## src/rtl/mem_arbiter_pkg.sv

```systemverilog
// Shared types for the single-port memory arbiter: read-owner encodings and
// grant selection, reusable by other bus blocks.
package mem_arbiter_pkg;

    localparam int unsigned STREAK_W = 4;
    localparam logic [3:0]  SEL_ALL  = 4'hF;

    typedef enum logic [1:0] {
        OWNER_NONE = 2'd0,
        OWNER_IF   = 2'd1,
        OWNER_D    = 2'd2
    } owner_e;

    typedef enum logic [1:0] {
        GNT_NONE = 2'd0,
        GNT_IF   = 2'd1,
        GNT_D    = 2'd2
    } gnt_e;

    // Who owns the read data returning next cycle; stores return nothing.
    function automatic owner_e next_owner(input gnt_e gnt, input logic we);
        owner_e owner;
        case (gnt)
            GNT_IF:  owner = OWNER_IF;
            GNT_D:   owner = we ? OWNER_NONE : OWNER_D;
            GNT_NONE: owner = OWNER_NONE;
            default: owner = OWNER_NONE;
        endcase
        return owner;
    endfunction

endpackage

```

## src/rtl/mem_arbiter.sv

```systemverilog
// Arbitrates instruction fetch and load/store onto one memory port; data has
// priority, bounded by a streak counter so fetch cannot starve indefinitely.
module mem_arbiter
    import mem_arbiter_pkg::*;
#(
    parameter int unsigned AW           = 32,
    parameter int unsigned DW           = 32,
    parameter int unsigned MAX_D_STREAK = 4
) (
    input  logic          clk,
    input  logic          rst,

    input  logic          if_req,
    input  logic [AW-1:0] if_addr,
    output logic          if_gnt,
    output logic          if_rvalid,
    output logic [DW-1:0] if_rdata,

    input  logic          d_req,
    input  logic          d_we,
    input  logic [AW-1:0] d_addr,
    input  logic [3:0]    d_sel,
    input  logic [DW-1:0] d_wdata,
    output logic          d_gnt,
    output logic          d_rvalid,
    output logic [DW-1:0] d_rdata,

    output logic          m_ce,
    output logic          m_we,
    output logic [AW-1:0] m_addr,
    output logic [3:0]    m_sel,
    output logic [DW-1:0] m_wdata,
    input  logic [DW-1:0] m_rdata
);

    localparam logic [STREAK_W-1:0] STREAK_MAX = STREAK_W'(MAX_D_STREAK);

    gnt_e                gnt_sel;
    owner_e              owner_q, owner_d;
    logic [STREAK_W-1:0] streak_q, streak_d;
    logic                fetch_due;

    assign fetch_due = if_req && (streak_q == STREAK_MAX);

    // Grant decision: data first unless fetch has waited the full streak.
    always_comb begin
        gnt_sel = GNT_NONE;
        if (rst) begin
            gnt_sel = GNT_NONE;
        end else if (d_req && !fetch_due) begin
            gnt_sel = GNT_D;
        end else if (if_req) begin
            gnt_sel = GNT_IF;
        end else begin
            gnt_sel = GNT_NONE;
        end
    end

    assign if_gnt = (gnt_sel == GNT_IF);
    assign d_gnt  = (gnt_sel == GNT_D);
    assign m_ce   = if_gnt | d_gnt;

    // Memory bus mux; idle cycles drive all zeros.
    always_comb begin
        m_we    = 1'b0;
        m_addr  = {AW{1'b0}};
        m_sel   = 4'h0;
        m_wdata = {DW{1'b0}};
        case (gnt_sel)
            GNT_IF: begin
                m_addr = if_addr;
                m_sel  = SEL_ALL;
            end
            GNT_D: begin
                m_we    = d_we;
                m_addr  = d_addr;
                m_sel   = d_sel;
                m_wdata = d_wdata;
            end
            GNT_NONE: begin
                m_we = 1'b0;
            end
            default: begin
                m_we = 1'b0;
            end
        endcase
    end

    // Streak counts data wins over a waiting fetch; any fetch grant or idle fetch clears it.
    always_comb begin
        streak_d = streak_q;
        if (if_gnt || !if_req) begin
            streak_d = {STREAK_W{1'b0}};
        end else if (d_gnt && (streak_q < STREAK_MAX)) begin
            streak_d = streak_q + 4'd1;
        end else begin
            streak_d = streak_q;
        end
    end

    assign owner_d = next_owner(gnt_sel, d_we);

    // State registers; reset also drops the read still in flight.
    always_ff @(posedge clk) begin
        if (rst) begin
            owner_q  <= OWNER_NONE;
            streak_q <= {STREAK_W{1'b0}};
        end else begin
            owner_q  <= owner_d;
            streak_q <= streak_d;
        end
    end

    // rst gating hides a read granted just before reset was raised.
    assign if_rvalid = (owner_q == OWNER_IF) && !rst;
    assign d_rvalid  = (owner_q == OWNER_D) && !rst;
    assign if_rdata  = m_rdata;
    assign d_rdata   = m_rdata;

endmodule

```

## config.mk

```make
export PLATFORM = ihp-sg13g2
export DESIGN_NAME = mem_arbiter
export DESIGN_NICKNAME = d
export VERILOG_FILES = /design/src/rtl/mem_arbiter_pkg.sv /design/src/rtl/mem_arbiter.sv
export SDC_FILE = /design/constraint.sdc
export NUM_CORES = 1
export LEC_CHECK = 0
export ABC_CLOCK_PERIOD_IN_PS = 1200
export BUFFER_PORTS_ARGS = -buffer_cell sg13g2_buf_2
export CAP_MARGIN = 20
export CORE_MARGIN = 35
export CORE_UTILIZATION = 31
export DETAILED_ROUTE_END_ITERATION = 7
export HOLD_SLACK_MARGIN = 0.08
export PLACE_DENSITY = 0.83
export SLEW_MARGIN = 40
export SYNTH_ARGS = -nofsm -noshare
export SYNTH_HDL_FRONTEND = slang
export SYNTH_SLANG_ARGS = --single-unit
```

## constraint.sdc

```tcl
create_clock -name clk -period 1.2 [get_ports clk]
set_clock_uncertainty 0.2 [all_clocks]
set_input_delay 0.06 -clock clk [delete_from_list [all_inputs] [get_ports clk]]
set_output_delay 0.06 -clock clk [all_outputs]
set_load 0.005 [all_outputs]
```

Word-level counts from Yosys, hierarchy flattened. Cells that the tools add are included. W data, S select, Z words.

$add $sub $neg: 1. Order comparisons: 1. Equal/unequal tests: 5. Mux-type cells: 9. Bitwise logic cells: 1. Reductions and logical operators: 10.

Operator list (count): $pmux W32 S2 (1); $mux W32 (1); $pmux W4 S2 (1); $mux W2 (3); $logic_and A1 B1 Y1 (5); $add A4 B1 Y4 const B (1); $eq A2 B1 Y1 const B (2); $eq A2 B2 Y1 const B (2); $eq A4 B3 Y1 const B (1); $lt A4 B3 Y1 const B (1); $pmux W2 S2 (1); $logic_not A1 Y1 (3); $mux W1 (2); $reduce_or A2 Y1 (1); $logic_or A1 B1 Y1 (1); $or A1 B1 Y1 (1).

Flip-flop bits (word level): 6. Bits of input ports: 137.

Depth between registers and ports, before layout. Gate-level depths: netlist (run 1).

Depth after elaboration: 9. Depth in mapped cells: 8. Mapped depth without buffers: 4.

Worst setup path before layout (run 1). OpenSTA, ideal clock, no wires.

Path kind: flip-flop to output port. Start point: register streak_q[1]. End point: output m_wdata[18]. Arrival time: 0.839 ns. Data required time: 0.940 ns. Path slack: 0.101 ns. Stages on the path, launching flop included: 8. Cells stage by stage: dfrbpq_1 -> or2_1 -> or3_1 -> buf_4 -> and3_1 -> buf_8 -> buf_8 -> and2_1.

Cells in the longest elaborated chain, start to end: 8.

Ends and longest elaborated chain: from (decl) (line mem_arbiter.sv:40) `logic [STREAK_W-1:0] streak_q, streak_d;`; from (signal assigned) (line mem_arbiter.sv:107) `streak_q <= {STREAK_W{1'b0}};`; from (signal assigned) (line mem_arbiter.sv:110) `streak_q <= streak_d;`; $eq A4 B3 Y1 (line mem_arbiter.sv:43) `assign fetch_due = if_req && (streak_q == STREAK_MAX);`; $logic_and A1 B1 Y1 (line mem_arbiter.sv:43); $logic_not A1 Y1 (line mem_arbiter.sv:50) `end else if (d_req && !fetch_due) begin`; $logic_and A1 B1 Y1 (line mem_arbiter.sv:50); $mux W2 (line mem_arbiter.sv:50); $mux W2 (line mem_arbiter.sv:48) `if (rst) begin`; $eq A2 B2 Y1; net d_gnt (line mem_arbiter.sv:24) `output logic d_gnt,`; $mux W32 (line mem_arbiter.sv:69) `case (gnt_sel)`; to (decl) (line mem_arbiter.sv:32) `output logic [DW-1:0] m_wdata,`.

The timed path passes the listed nets, and every way through them passes these cells.

Worst setup path in the final report (run 1).
Start point: register streak_q[0]. End point: output m_addr[13].

Cells in the longest elaborated chain, start to end: 8. Elaborated cells between the ends (all ways): 9. Those cells by class: 3 x eq/ne; 3 x mux; 3 x reduce/logical.

Ends and longest elaborated chain: $eq A4 B3 Y1 (*) (line mem_arbiter.sv:43); $logic_and A1 B1 Y1 (*) (line mem_arbiter.sv:43); $logic_not A1 Y1 (*) (line mem_arbiter.sv:50); $logic_and A1 B1 Y1 (*) (line mem_arbiter.sv:50); $mux W2 (*) (line mem_arbiter.sv:50); $mux W2 (*) (line mem_arbiter.sv:48); $eq A2 B2 Y1 or $eq A2 B1 Y1 (tied branches) (line mem_arbiter.sv:69); $pmux W32 S2 (*) (line mem_arbiter.sv:69); to (decl) (line mem_arbiter.sv:30) `output logic [AW-1:0] m_addr,`.

Mark *: on every way between the ends. The rest lies on a longest branch, timed or not.

==> results of run 1 <==
[per-layer routing]
layer | up-vias | GRT usage, % | share of wire [%]
Metal3 | 54 | 11.0 | 36
Metal2 | 1141 | 23.7 | 62
Metal5 | - | 0 | 0.087
Metal4 | 2 | 0.0339 | 1.3
Metal1 | 1179 | - | -
[what timing repair did]
| action | 4_1_cts | 5_1_grt |
|---|---|---|
| endpoints found under the hold margin | 66 | 0 |
| endpoints found under the setup margin | 71 | 72 |
| setup buffers | 4 | 4 |
| pin swaps | 40 | 17 |
| resized for setup | 26 | 21 |
| hold buffers | 34 | 0 |
[cell families after synthesis]
logic type,after synthesis
simple gates,118
buf+inv,93
compound gates,42
flops,6
xor+xnor,2
other cells,1
[worst register-to-register path, stage delays in order, from the launching register on]
cell	delay, ns
dfrbpq_1	0.18
nand2b_1	0.11
or3_1	0.20
and3_2	0.14
buf_8	0.09
buf_16	0.07
nor2b_2	0.07
[cells in the mapped netlist (all sizes together)]
master,n
nor2,4
xor2,1
nor2b,1
and3,2
nand2,7
buf,88
and2,33
nand3,64
tiehi,1
nand2b,1
o21ai,1
a21oi,41
inv,5
or2,3
or3,1
dfrbpq,6
xnor2,1
nor3,2
[how the worst max path moves through the flow]
| stage | start | end | slack (ns) | cells past startpoint |
|---|---|---|---|---|
| floorplan | streak_q[1]$_SDFFE_PP0P_ | m_wdata[18] | 0.10 | 7 |
| global placement | streak_q[1]$_SDFFE_PP0P_ | m_addr[2] | 0.01 | 6 |
| detailed placement | streak_q[0]$_SDFFE_PP0P_ | m_sel[0] | -0.04 | 6 |
| CTS | streak_q[3]$_SDFFE_PP0P_ | m_addr[12] | -0.20 | 7 |
| global route | streak_q[0]$_SDFFE_PP0P_ | m_addr[19] | -0.27 | 7 |
| finish | streak_q[0]$_SDFFE_PP0P_ | m_addr[13] | -0.21 | 7 |
[flip-flops by register name, indices dropped and copies added, names as in the netlist]
signal and flops:
owner_q 2, streak_q 4
[power by group]
part           total (mW)  switching, mW  internal [mW]
Clock               0.142         0.0505         0.0911
Combinational       0.557          0.231          0.326
Sequential          0.276       0.000988          0.275
Total               0.975          0.282          0.692
[per-stage QoR]
stage / setup WS (ns) / total power, mW
after floorplan: 0.101 / 0.472
after global placement: 0.0126 / 0.667
after detailed placement: -0.0445 / 0.676
after CTS: -0.200 / 0.942
after global routing: -0.271 / 1.03
final: -0.214 / 0.975
[layout make-up]
class	count	area, sq um
clock buffers	3	43.5
fillers	437	2890
inverters	5	29.0
multi-input cells	162	1540
flip-flops and latches	6	294
tie cells	6	43.5
repair buffers	264	3000
==> impl_metrics.py, run 1 <==
metrics = {
    "critical_path": {
        "worst-setup-path-type": "flip-flop to output port",
        "critPathTopFamily": "buffers and inverters",
        "rr_endpoint": "owner_q[1]$_SDFF_PP0_",
        "r2r_cells": 6,
        "crit_path_start_kind": "flip-flop",
        "crit_path_end_kind": "output port",
        "cp_cell_sequence": "nand2b_1 > o21ai_1 > buf_8 > buf_8 > nand3_1 > a21oi_2 > buf_2",
        "crit_required_ns": 0.94,
        "slowest_stage": "dfrbpq_1",
        "cpPeakStageDelay_ns": 0.18,
        "reg2reg_from": "streak_q[0]$_SDFFE_PP0P_",
        "rrSetupSlack_ns": 0.03,
        "path_common_cell": "buf_8",
        "cp.arrival_ns": 1.15,
        "worstPathBufferInverterCount": 3,
        "worstPathMaxFanout": 8,
    },
    "timing": {
        "fin_hold_ws_ns": 0.118,
        "setup_viol": 71,
        "grt_setup_unrepaired": "true",
        "fin_ws_ns": -0.214,
        "fin_setup_tns_ns": -11.61,
        "layout_min_cycle_time_ns": 1.41,
        "max_slew.worst_pin.slew_ns": 0.198,
        "max_slew_margin_pct": 92.1,
        "period_share_pct": 118,
        "drv_fanout": 0,
        "fmax_mhz": 707,
        "drv_slew": 0,
        "hold_viol": 0,
    },
    "drt": {
        "wl_metal2_um": 10700,
        "first_iter_violations": 129,
        "wl_metal3_um": 6220,
        "wl_metal4_um": 231,
        "drc_errors": 0,
        "vias": 2376,
        "vias_per_cell": 5.33,
        "wl_per_cell_um": 38.5,
        "firstDrtPassIters": 4,
        "antenna_left": 0,
        "wl_um": 17200,
    },
    "placement": {
        "placed_cells": 403,
        "dp_hpwl_um": 12800,
        "dpl_cell_area_sq_um": 3910,
        "gp_congestion": 0.552,
        "port_buffers": 178,
    },
    "finish": {
        "finalNetCount": 585,
        "layout-drive-gt1-share_pct": 49.8,
        "final_cells": 446,
        "final_common_cell": "buf_2",
        "area_growth_syn_to_layout_pct": 95.3,
        "final_cell_mix": "buf_2, nand3_1, dlygate4sd3_1",
        "post-route-util_pct": 63.1,
        "num_antenna_cells": 0,
        "fin_area_sq_um": 4950,
    },
    "synthesis": {
        "synth-compound-area-share_pct": 15.0,
        "seq_area_frac_synth_pct": 11.6,
        "syn_inst": 262,
        "synth_area_sq_um": 2540,
        "yosysTopAreaCell": "nand3_1",
        "synth_xor_area_share_pct": 1.14,
        "yosys_warnings": 1,
        "synth.distinct_cells": 22,
        "synth-seq-cells": 6,
        "synth_comb_area_leader": "simple AND/OR/NAND/NOR gates",
        "synth_top_area_share_pct": 22.9,
        "syn_area_per_cell_sq_um": 9.68,
        "synthSimpleGateAreaFrac_pct": 41.8,
        "synthTopCellsByArea": "nand3_1, buf_1, a21oi_1, and2_1, dfrbpq_1",
        "muxShareOfSynthArea_pct": 0,
    },
    "hold_path": {
        "min_path_cells": 5,
        "holdPathEnd": "owner_q[0]$_SDFF_PP0_",
        "hold_start": "if_req",
        "hp-class": "input pin to flip-flop",
    },
    "clock_tree": {
        "clk_path_buf_depth": 2,
        "cts_sinks": 6,
        "clock-root-buffer": "buf_4",
        "cts_tree": "built",
        "htree_levels": 1,
        "insertion_delay_ns": 0.16,
        "clkTransAtPathRegs_ns": 0.03,
        "cts_buffers": 3,
    },
    "die": {
        "core-area_sq_um": 7850,
        "die_area_sq_um": 25700,
        "initial_core_util_pct": 32.3,
        "rows": 23,
        "die_y_um": 160,
        "tapCellCount": 0,
        "io_pins": 275,
        "die_w_um": 160,
    },
    "grt": {
        "grt_pass1_wl_um": 22500,
        "first_global_vias": 2353,
        "antenna_found_initial": 0,
        "overflow": 0,
        "grt_max_degree": 9,
        "track_usage_pct": 8.36,
    },
    "flow_run": {
        "drv_cap": 0,
    },
    "pwr": {
        "p_leak_nw": 232,
        "power_density_nw_per_um2": 197,
        "max-vdd-ir-drop_mv": 2.89,
    },
    "status": {
        "violations": "setup timing",
        "status": "finished, violations left",
    },
}
Power figures use the tool's default switching activity.
==> run 2: changes to the inputs <==
--- a/config.mk
+++ b/config.mk
@@ -5,7 +5,7 @@
 export SDC_FILE = /design/constraint.sdc
 export NUM_CORES = 1
 export LEC_CHECK = 0
-export ABC_CLOCK_PERIOD_IN_PS = 1200
+export ABC_CLOCK_PERIOD_IN_PS = 1370
 export BUFFER_PORTS_ARGS = -buffer_cell sg13g2_buf_2
 export CAP_MARGIN = 20
 export CORE_MARGIN = 35
==> constraint.sdc (replaced) <==
create_clock -name clk -period 1.37 [get_ports clk]
set_clock_uncertainty 0.2 [all_clocks]
set_input_delay 0.0685 -clock clk [delete_from_list [all_inputs] [get_ports clk]]
set_output_delay 0.0685 -clock clk [all_outputs]
set_load 0.005 [all_outputs]
==> impl_metrics.py, run 2 (synthesized netlist as in run 1, its figures left out) <==
metrics = {
    "status": {
        "status": "finished, violations left",
        "violations": "setup timing",
    },
    "placement": {
        "port_buffers": 178,
        "place_ws_ns": -0.0138,
        "dp_hpwl_um": 12700,
        "gp_congestion": 0.548,
    },
    "grt": {
        "overflow": 0,
        "track_usage_pct": 8.24,
        "antenna_found_initial": 0,
        "grt_pass1_wl_um": 22200,
        "grt_max_degree": 9,
        "first_global_vias": 2267,
    },
    "critical_path": {
        "crit_path_end_kind": "output port",
        "worstPathMaxFanout": 8,
        "worst-setup-path-type": "flip-flop to output port",
        "crit_required_ns": 1.10,
        "crit_path_start_kind": "flip-flop",
        "rrSetupSlack_ns": 0.18,
        "cp.arrival_ns": 1.20,
    },
    "flow_run": {
        "drv_cap": 0,
    },
    "finish": {
        "multi_input_area_sq_um": 1480,
        "final_common_cell": "buf_2",
        "finalNetCount": 585,
        "final_cell_mix": "buf_2, nand3_1, a21oi_1",
        "fill_cells": 453,
        "regMostFlops": "streak_q",
        "num_antenna_cells": 0,
        "area_growth_syn_to_layout_pct": 87.3,
        "regArea_sq_um": 299,
        "reg_top3": "streak_q: 4 flops, owner_q: 2 flops",
        "layout-drive-gt1-share_pct": 46.6,
        "largest_register_ffs": 4,
    },
    "timing": {
        "grt_setup_unrepaired": "true",
        "period_share_pct": 107,
        "fin_ws_ns": -0.101,
        "drv_slew": 0,
        "max_slew.worst_pin.slew_ns": 0.183,
        "fmax_mhz": 680,
        "hold_viol": 0,
        "setup_viol": 60,
        "max_slew_margin_pct": 92.7,
        "drv_fanout": 0,
        "layout_min_cycle_time_ns": 1.47,
        "fin_hold_ws_ns": 0.102,
    },
    "drt": {
        "wl_metal3_um": 6280,
        "vias_per_cell": 5.51,
        "wl_metal4_um": 500,
        "antenna_left": 0,
        "drc_errors": 0,
        "wl_per_cell_um": 39.0,
        "vias": 2459,
        "wl_metal2_um": 10600,
        "wl_um": 17400,
        "first_iter_violations": 217,
        "firstDrtPassIters": 4,
    },
    "clock_tree": {
        "clock-root-buffer": "buf_4",
        "clk_path_buf_depth": 2,
        "insertion_delay_ns": 0.16,
        "cts_buffers": 3,
        "cts_tree": "built",
        "clkTransAtPathRegs_ns": 0.03,
        "htree_levels": 1,
        "cts_sinks": 6,
    },
    "die": {
        "core-area_sq_um": 7850,
        "rows": 23,
        "initial_core_util_pct": 32.3,
        "tapCellCount": 0,
        "die_area_sq_um": 25700,
        "io_pins": 275,
        "die_w_um": 160,
        "die_y_um": 160,
    },
    "hold_path": {
        "hp-class": "input pin to flip-flop",
    },
    "pwr": {
        "power_density_nw_per_um2": 175,
        "max-vdd-ir-drop_mv": 4.60,
        "p_leak_nw": 238,
    },
}
-- run 2: changes by cell type in the layout (fill, tap and decap cells not counted) --
| cell | delta |
|---|---|
| dfrbpq_2 | +3 |
| buf_16 | -2 |
| buf_1 | +5 |
| buf_8 | -6 |
| dfrbpq_1 | -3 |
| dlygate4sd3_1 | +1 |
| nor2b_2 | -1 |
| buf_4 | +2 |
| a21oi_2 | -10 |
| nor2b_1 | +1 |
| a21oi_1 | +10 |
-- run 2: final cells by class --
class                           count  area share (%)
Timing Repair Buffer              264            60.1
Tie cell                            6           0.917
Sequential cell                     6            6.30
Multi-Input combinational cell    162            31.2
Inverter                            5           0.611
Clock buffer                        3           0.917
-- run 2: metal layers --
layer	track usage, %	up-vias	part of all wire, %
Metal1	-	1175	-
Metal2	23.5	1198	61
Metal3	10.8	86	36
Metal4	0.0339	0	2.9
Metal5	0	-	0
-- run 2: repair_timing --
action,CTS,global route
gates cloned,0,0
endpoints found under the setup margin,61,61
resized for setup,19,25
endpoints found under the hold margin,66,0
setup buffers,4,9
hold buffers,35,0
pin swaps,11,45
-- run 2: report_power, final --
| group | switching [mW] | total [mW] | internal, mW |
|---|---|---|---|
| Combinational | 0.195 | 0.462 | 0.266 |
| Clock | 0.0456 | 0.126 | 0.0798 |
| Sequential | 0.000840 | 0.243 | 0.242 |
| Total | 0.242 | 0.830 | 0.588 |
-- run 2: worst paths after layout --
| path | from | end | depth (start not counted) |
|---|---|---|---|
| setup / recovery | streak_q[1]$_SDFFE_PP0P_ | m_addr[21] | 8 |
| hold / removal | if_req | streak_q[2]$_SDFFE_PP0P_ | 5 |
| setup reg to reg | streak_q[1]$_SDFFE_PP0P_ | owner_q[1]$_SDFF_PP0_ | 7 |
| hold reg to reg | streak_q[3]$_SDFFE_PP0P_ | streak_q[3]$_SDFFE_PP0P_ | 3 |
-- run 2: worst max-delay path, stage by stage (launching register included) --
cell	delay (ns)
dfrbpq_2	0.18
or2_1	0.09
buf_1	0.09
or3_1	0.09
buf_4	0.12
buf_1	0.11
nand3_1	0.12
a21oi_1	0.12
buf_2	0.11
-- run 2: metrics by stage --
stage	TNS [ns]	total power [mW]	area, sq um	cells	util, %
floorplan	0	0.414	2570	267	-
global placement	0	0.569	3760	395	47.9
detailed placement	-0.0138	0.576	3760	395	47.9
CTS	-0.561	0.802	4490	437	57.2
global route	-6.38	0.876	4750	446	60.5
finish	-2.10	0.830	4750	446	60.5
==> run 3: changes to the inputs <==
--- a/config.mk
+++ b/config.mk
@@ -8,11 +8,14 @@
 export ABC_CLOCK_PERIOD_IN_PS = 1370
 export BUFFER_PORTS_ARGS = -buffer_cell sg13g2_buf_2
 export CAP_MARGIN = 20
+export CELL_PAD_IN_SITES_DETAIL_PLACEMENT = 0
+export CELL_PAD_IN_SITES_GLOBAL_PLACEMENT = 2
 export CORE_MARGIN = 35
-export CORE_UTILIZATION = 31
+export CORE_UTILIZATION = 12
 export DETAILED_ROUTE_END_ITERATION = 7
 export HOLD_SLACK_MARGIN = 0.08
-export PLACE_DENSITY = 0.83
+export MAX_ROUTING_LAYER = Metal4
+export PLACE_DENSITY_LB_ADDON = 0.1
 export SLEW_MARGIN = 40
 export SYNTH_ARGS = -nofsm -noshare
 export SYNTH_HDL_FRONTEND = slang
==> impl_metrics.py, run 3 (synthesized netlist as in run 1, its figures left out) <==
metrics = {
    "finish": {
        "regMostFlops": "streak_q",
        "layout-drive-gt1-share_pct": 46.3,
        "largest_register_ffs": 4,
        "final_common_cell": "buf_2",
        "reg_top3": "streak_q: 4 flops, owner_q: 2 flops",
        "finalNetCount": 577,
        "num_antenna_cells": 0,
        "area_growth_syn_to_layout_pct": 80.3,
        "final_cell_mix": "buf_2, nand3_1, a21oi_1",
        "post-route-util_pct": 22.6,
    },
    "drt": {
        "vias": 2156,
        "firstDrtPassIters": 5,
        "wl_per_cell_um": 42.2,
        "drc_errors": 0,
        "antenna_left": 0,
        "vias_per_cell": 4.92,
        "wl_um": 18500,
        "first_iter_violations": 76,
    },
    "timing": {
        "drv_slew": 0,
        "drv_fanout": 0,
        "period_share_pct": 99.9,
        "fmax_mhz": 731,
        "hold_viol": 0,
        "max_slew.worst_pin.slew_ns": 0.188,
        "layout_min_cycle_time_ns": 1.37,
        "setup_viol": 0,
        "fin_hold_ws_ns": 0.0663,
        "max_slew_margin_pct": 92.5,
        "fin_setup_tns_ns": 0,
        "grt_setup_unrepaired": "true",
    },
    "die": {
        "rows": 37,
        "die_y_um": 215,
        "initial_core_util_pct": 12.5,
        "die_area_sq_um": 46400,
        "core-area_sq_um": 20300,
        "io_pins": 275,
        "tapCellCount": 0,
        "die_w_um": 215,
    },
    "pwr": {
        "clock_power_share_pct": 24.4,
        "finalPower_mw": 0.894,
        "p_leak_nw": 1000,
        "internal_power_mw": 0.651,
        "p_sw_mw": 0.242,
        "max-vdd-ir-drop_mv": 1.04,
        "p_comb_share_pct": 48.5,
        "seq_power_share_pct": 27.2,
        "power_density_nw_per_um2": 196,
        "switching_share_pct": 27.1,
    },
    "clock_tree": {
        "cts_buffers": 3,
        "insertion_delay_ns": 0.12,
        "cts_sinks": 6,
        "cts_tree": "built",
        "clkTransAtPathRegs_ns": 0.02,
        "clock-root-buffer": "buf_8",
        "clk_path_buf_depth": 2,
        "htree_levels": 1,
    },
    "critical_path": {
        "cp_cell_sequence": "or2_1 > o21ai_1 > buf_2 > buf_8 > buf_2 > nand3_1 > a21oi_1 > buf_2",
        "path_common_cell": "buf_2",
        "cp.arrival_ns": 1.10,
        "crit_start": "streak_q[3]$_SDFFE_PP0P_",
        "crit_path_start_kind": "flip-flop",
        "cpPeakStageDelay_ns": 0.18,
        "reg2reg_from": "streak_q[3]$_SDFFE_PP0P_",
        "slowest_stage": "dfrbpq_2",
        "crit_path_end_kind": "output port",
        "crit_required_ns": 1.10,
        "worstPathMaxFanout": 8,
        "worst-setup-path-type": "flip-flop to output port",
    },
    "grt": {
        "antenna_found_initial": 0,
        "grt_pass1_wl_um": 22900,
        "overflow": 0,
        "track_usage_pct": 6.73,
        "grt_max_degree": 9,
        "first_global_vias": 2285,
    },
    "placement": {
        "dp_hpwl_um": 14300,
        "port_buffers": 178,
        "gp_congestion": 0.668,
    },
    "status": {
        "status": "completed",
    },
    "flow_run": {
        "drv_cap": 0,
    },
    "hold_path": {
        "hp-class": "input pin to flip-flop",
        "hold_start": "rst",
    },
}
[run 3: cell types whose count changed in the layout (fill, tap and decap cells not counted), sizes merged]
cell	before	now
buf	232	226
dlygate4sd3	35	33
[run 3: power groups by stage]
stage | Clock, mW | Sequential, mW | Combinational (mW)
6_report | 0.218 | 0.243 | 0.433
5_1_grt | 0.233 | 0.243 | 0.482
4_1_cts | 0.221 | 0.243 | 0.431
3_5_place_dp | 0 | 0.244 | 0.340
3_3_place_gp | 0 | 0.244 | 0.344
2_1_floorplan | 0 | 0.245 | 0.169
[run 3: what timing repair did]
item,in CTS,in global routing
resized for setup,13,13
endpoints found under the setup margin,56,57
setup buffers,5,2
pin swaps,6,11
hold endpoints to repair,65,0
cloned,0,0
hold buffers,33,0
[run 3: worst max-delay path, delay by kind of cell (launching register included)]
family	cells	cell delay, ns
flip-flops	1	0.18
buffers and inverters	4	0.42
AND/OR/NAND/NOR	2	0.21
AO/OA/AOI/OAI	2	0.17
[run 3: path summary, 6_finish.rpt]
path | endpoint | slack [ns] | cells past startpoint
worst max-delay path | m_addr[26] | 0.001 | 8
worst min-delay path | owner_q[0]$_SDFF_PP0_ | 0.07 | 4
worst max register to register | owner_q[0]$_SDFF_PP0_ | 0.32 | 5
worst min register to register | streak_q[2]$_SDFFE_PP0P_ | 0.11 | 2
[run 3: cell type report]
class | count | area, sq um
clock buffers | 3 | 70.8
fillers | 1519 | 15700
inverters | 5 | 29.0
multi-input cells | 162 | 1470
flip-flops and latches | 6 | 299
tie cells | 6 | 43.5
repair buffers | 256 | 2660
[run 3: routing by layer]
layer   vias to the layer above  share of wire (%)  track usage, %  wire, um
Metal5                        -                  0               -         0
Metal4                        0               0.42          0.0473        78
Metal3                       16                 37            6.68      6850
Metal2                      977                 63            13.5     11600
Metal1                     1163                  -               -         -
[run 3: through the flow]
stage / setup slack, ns / instances / instance area, sq um
after detailed placement: 0.0131 / 395 / 3760
after global placement: 0.00606 / 395 / 3760
after global routing: -0.0656 / 438 / 4570
final: 0.00138 / 438 / 4570
after CTS: -0.0903 / 436 / 4450
after floorplan: 0.262 / 267 / 2570
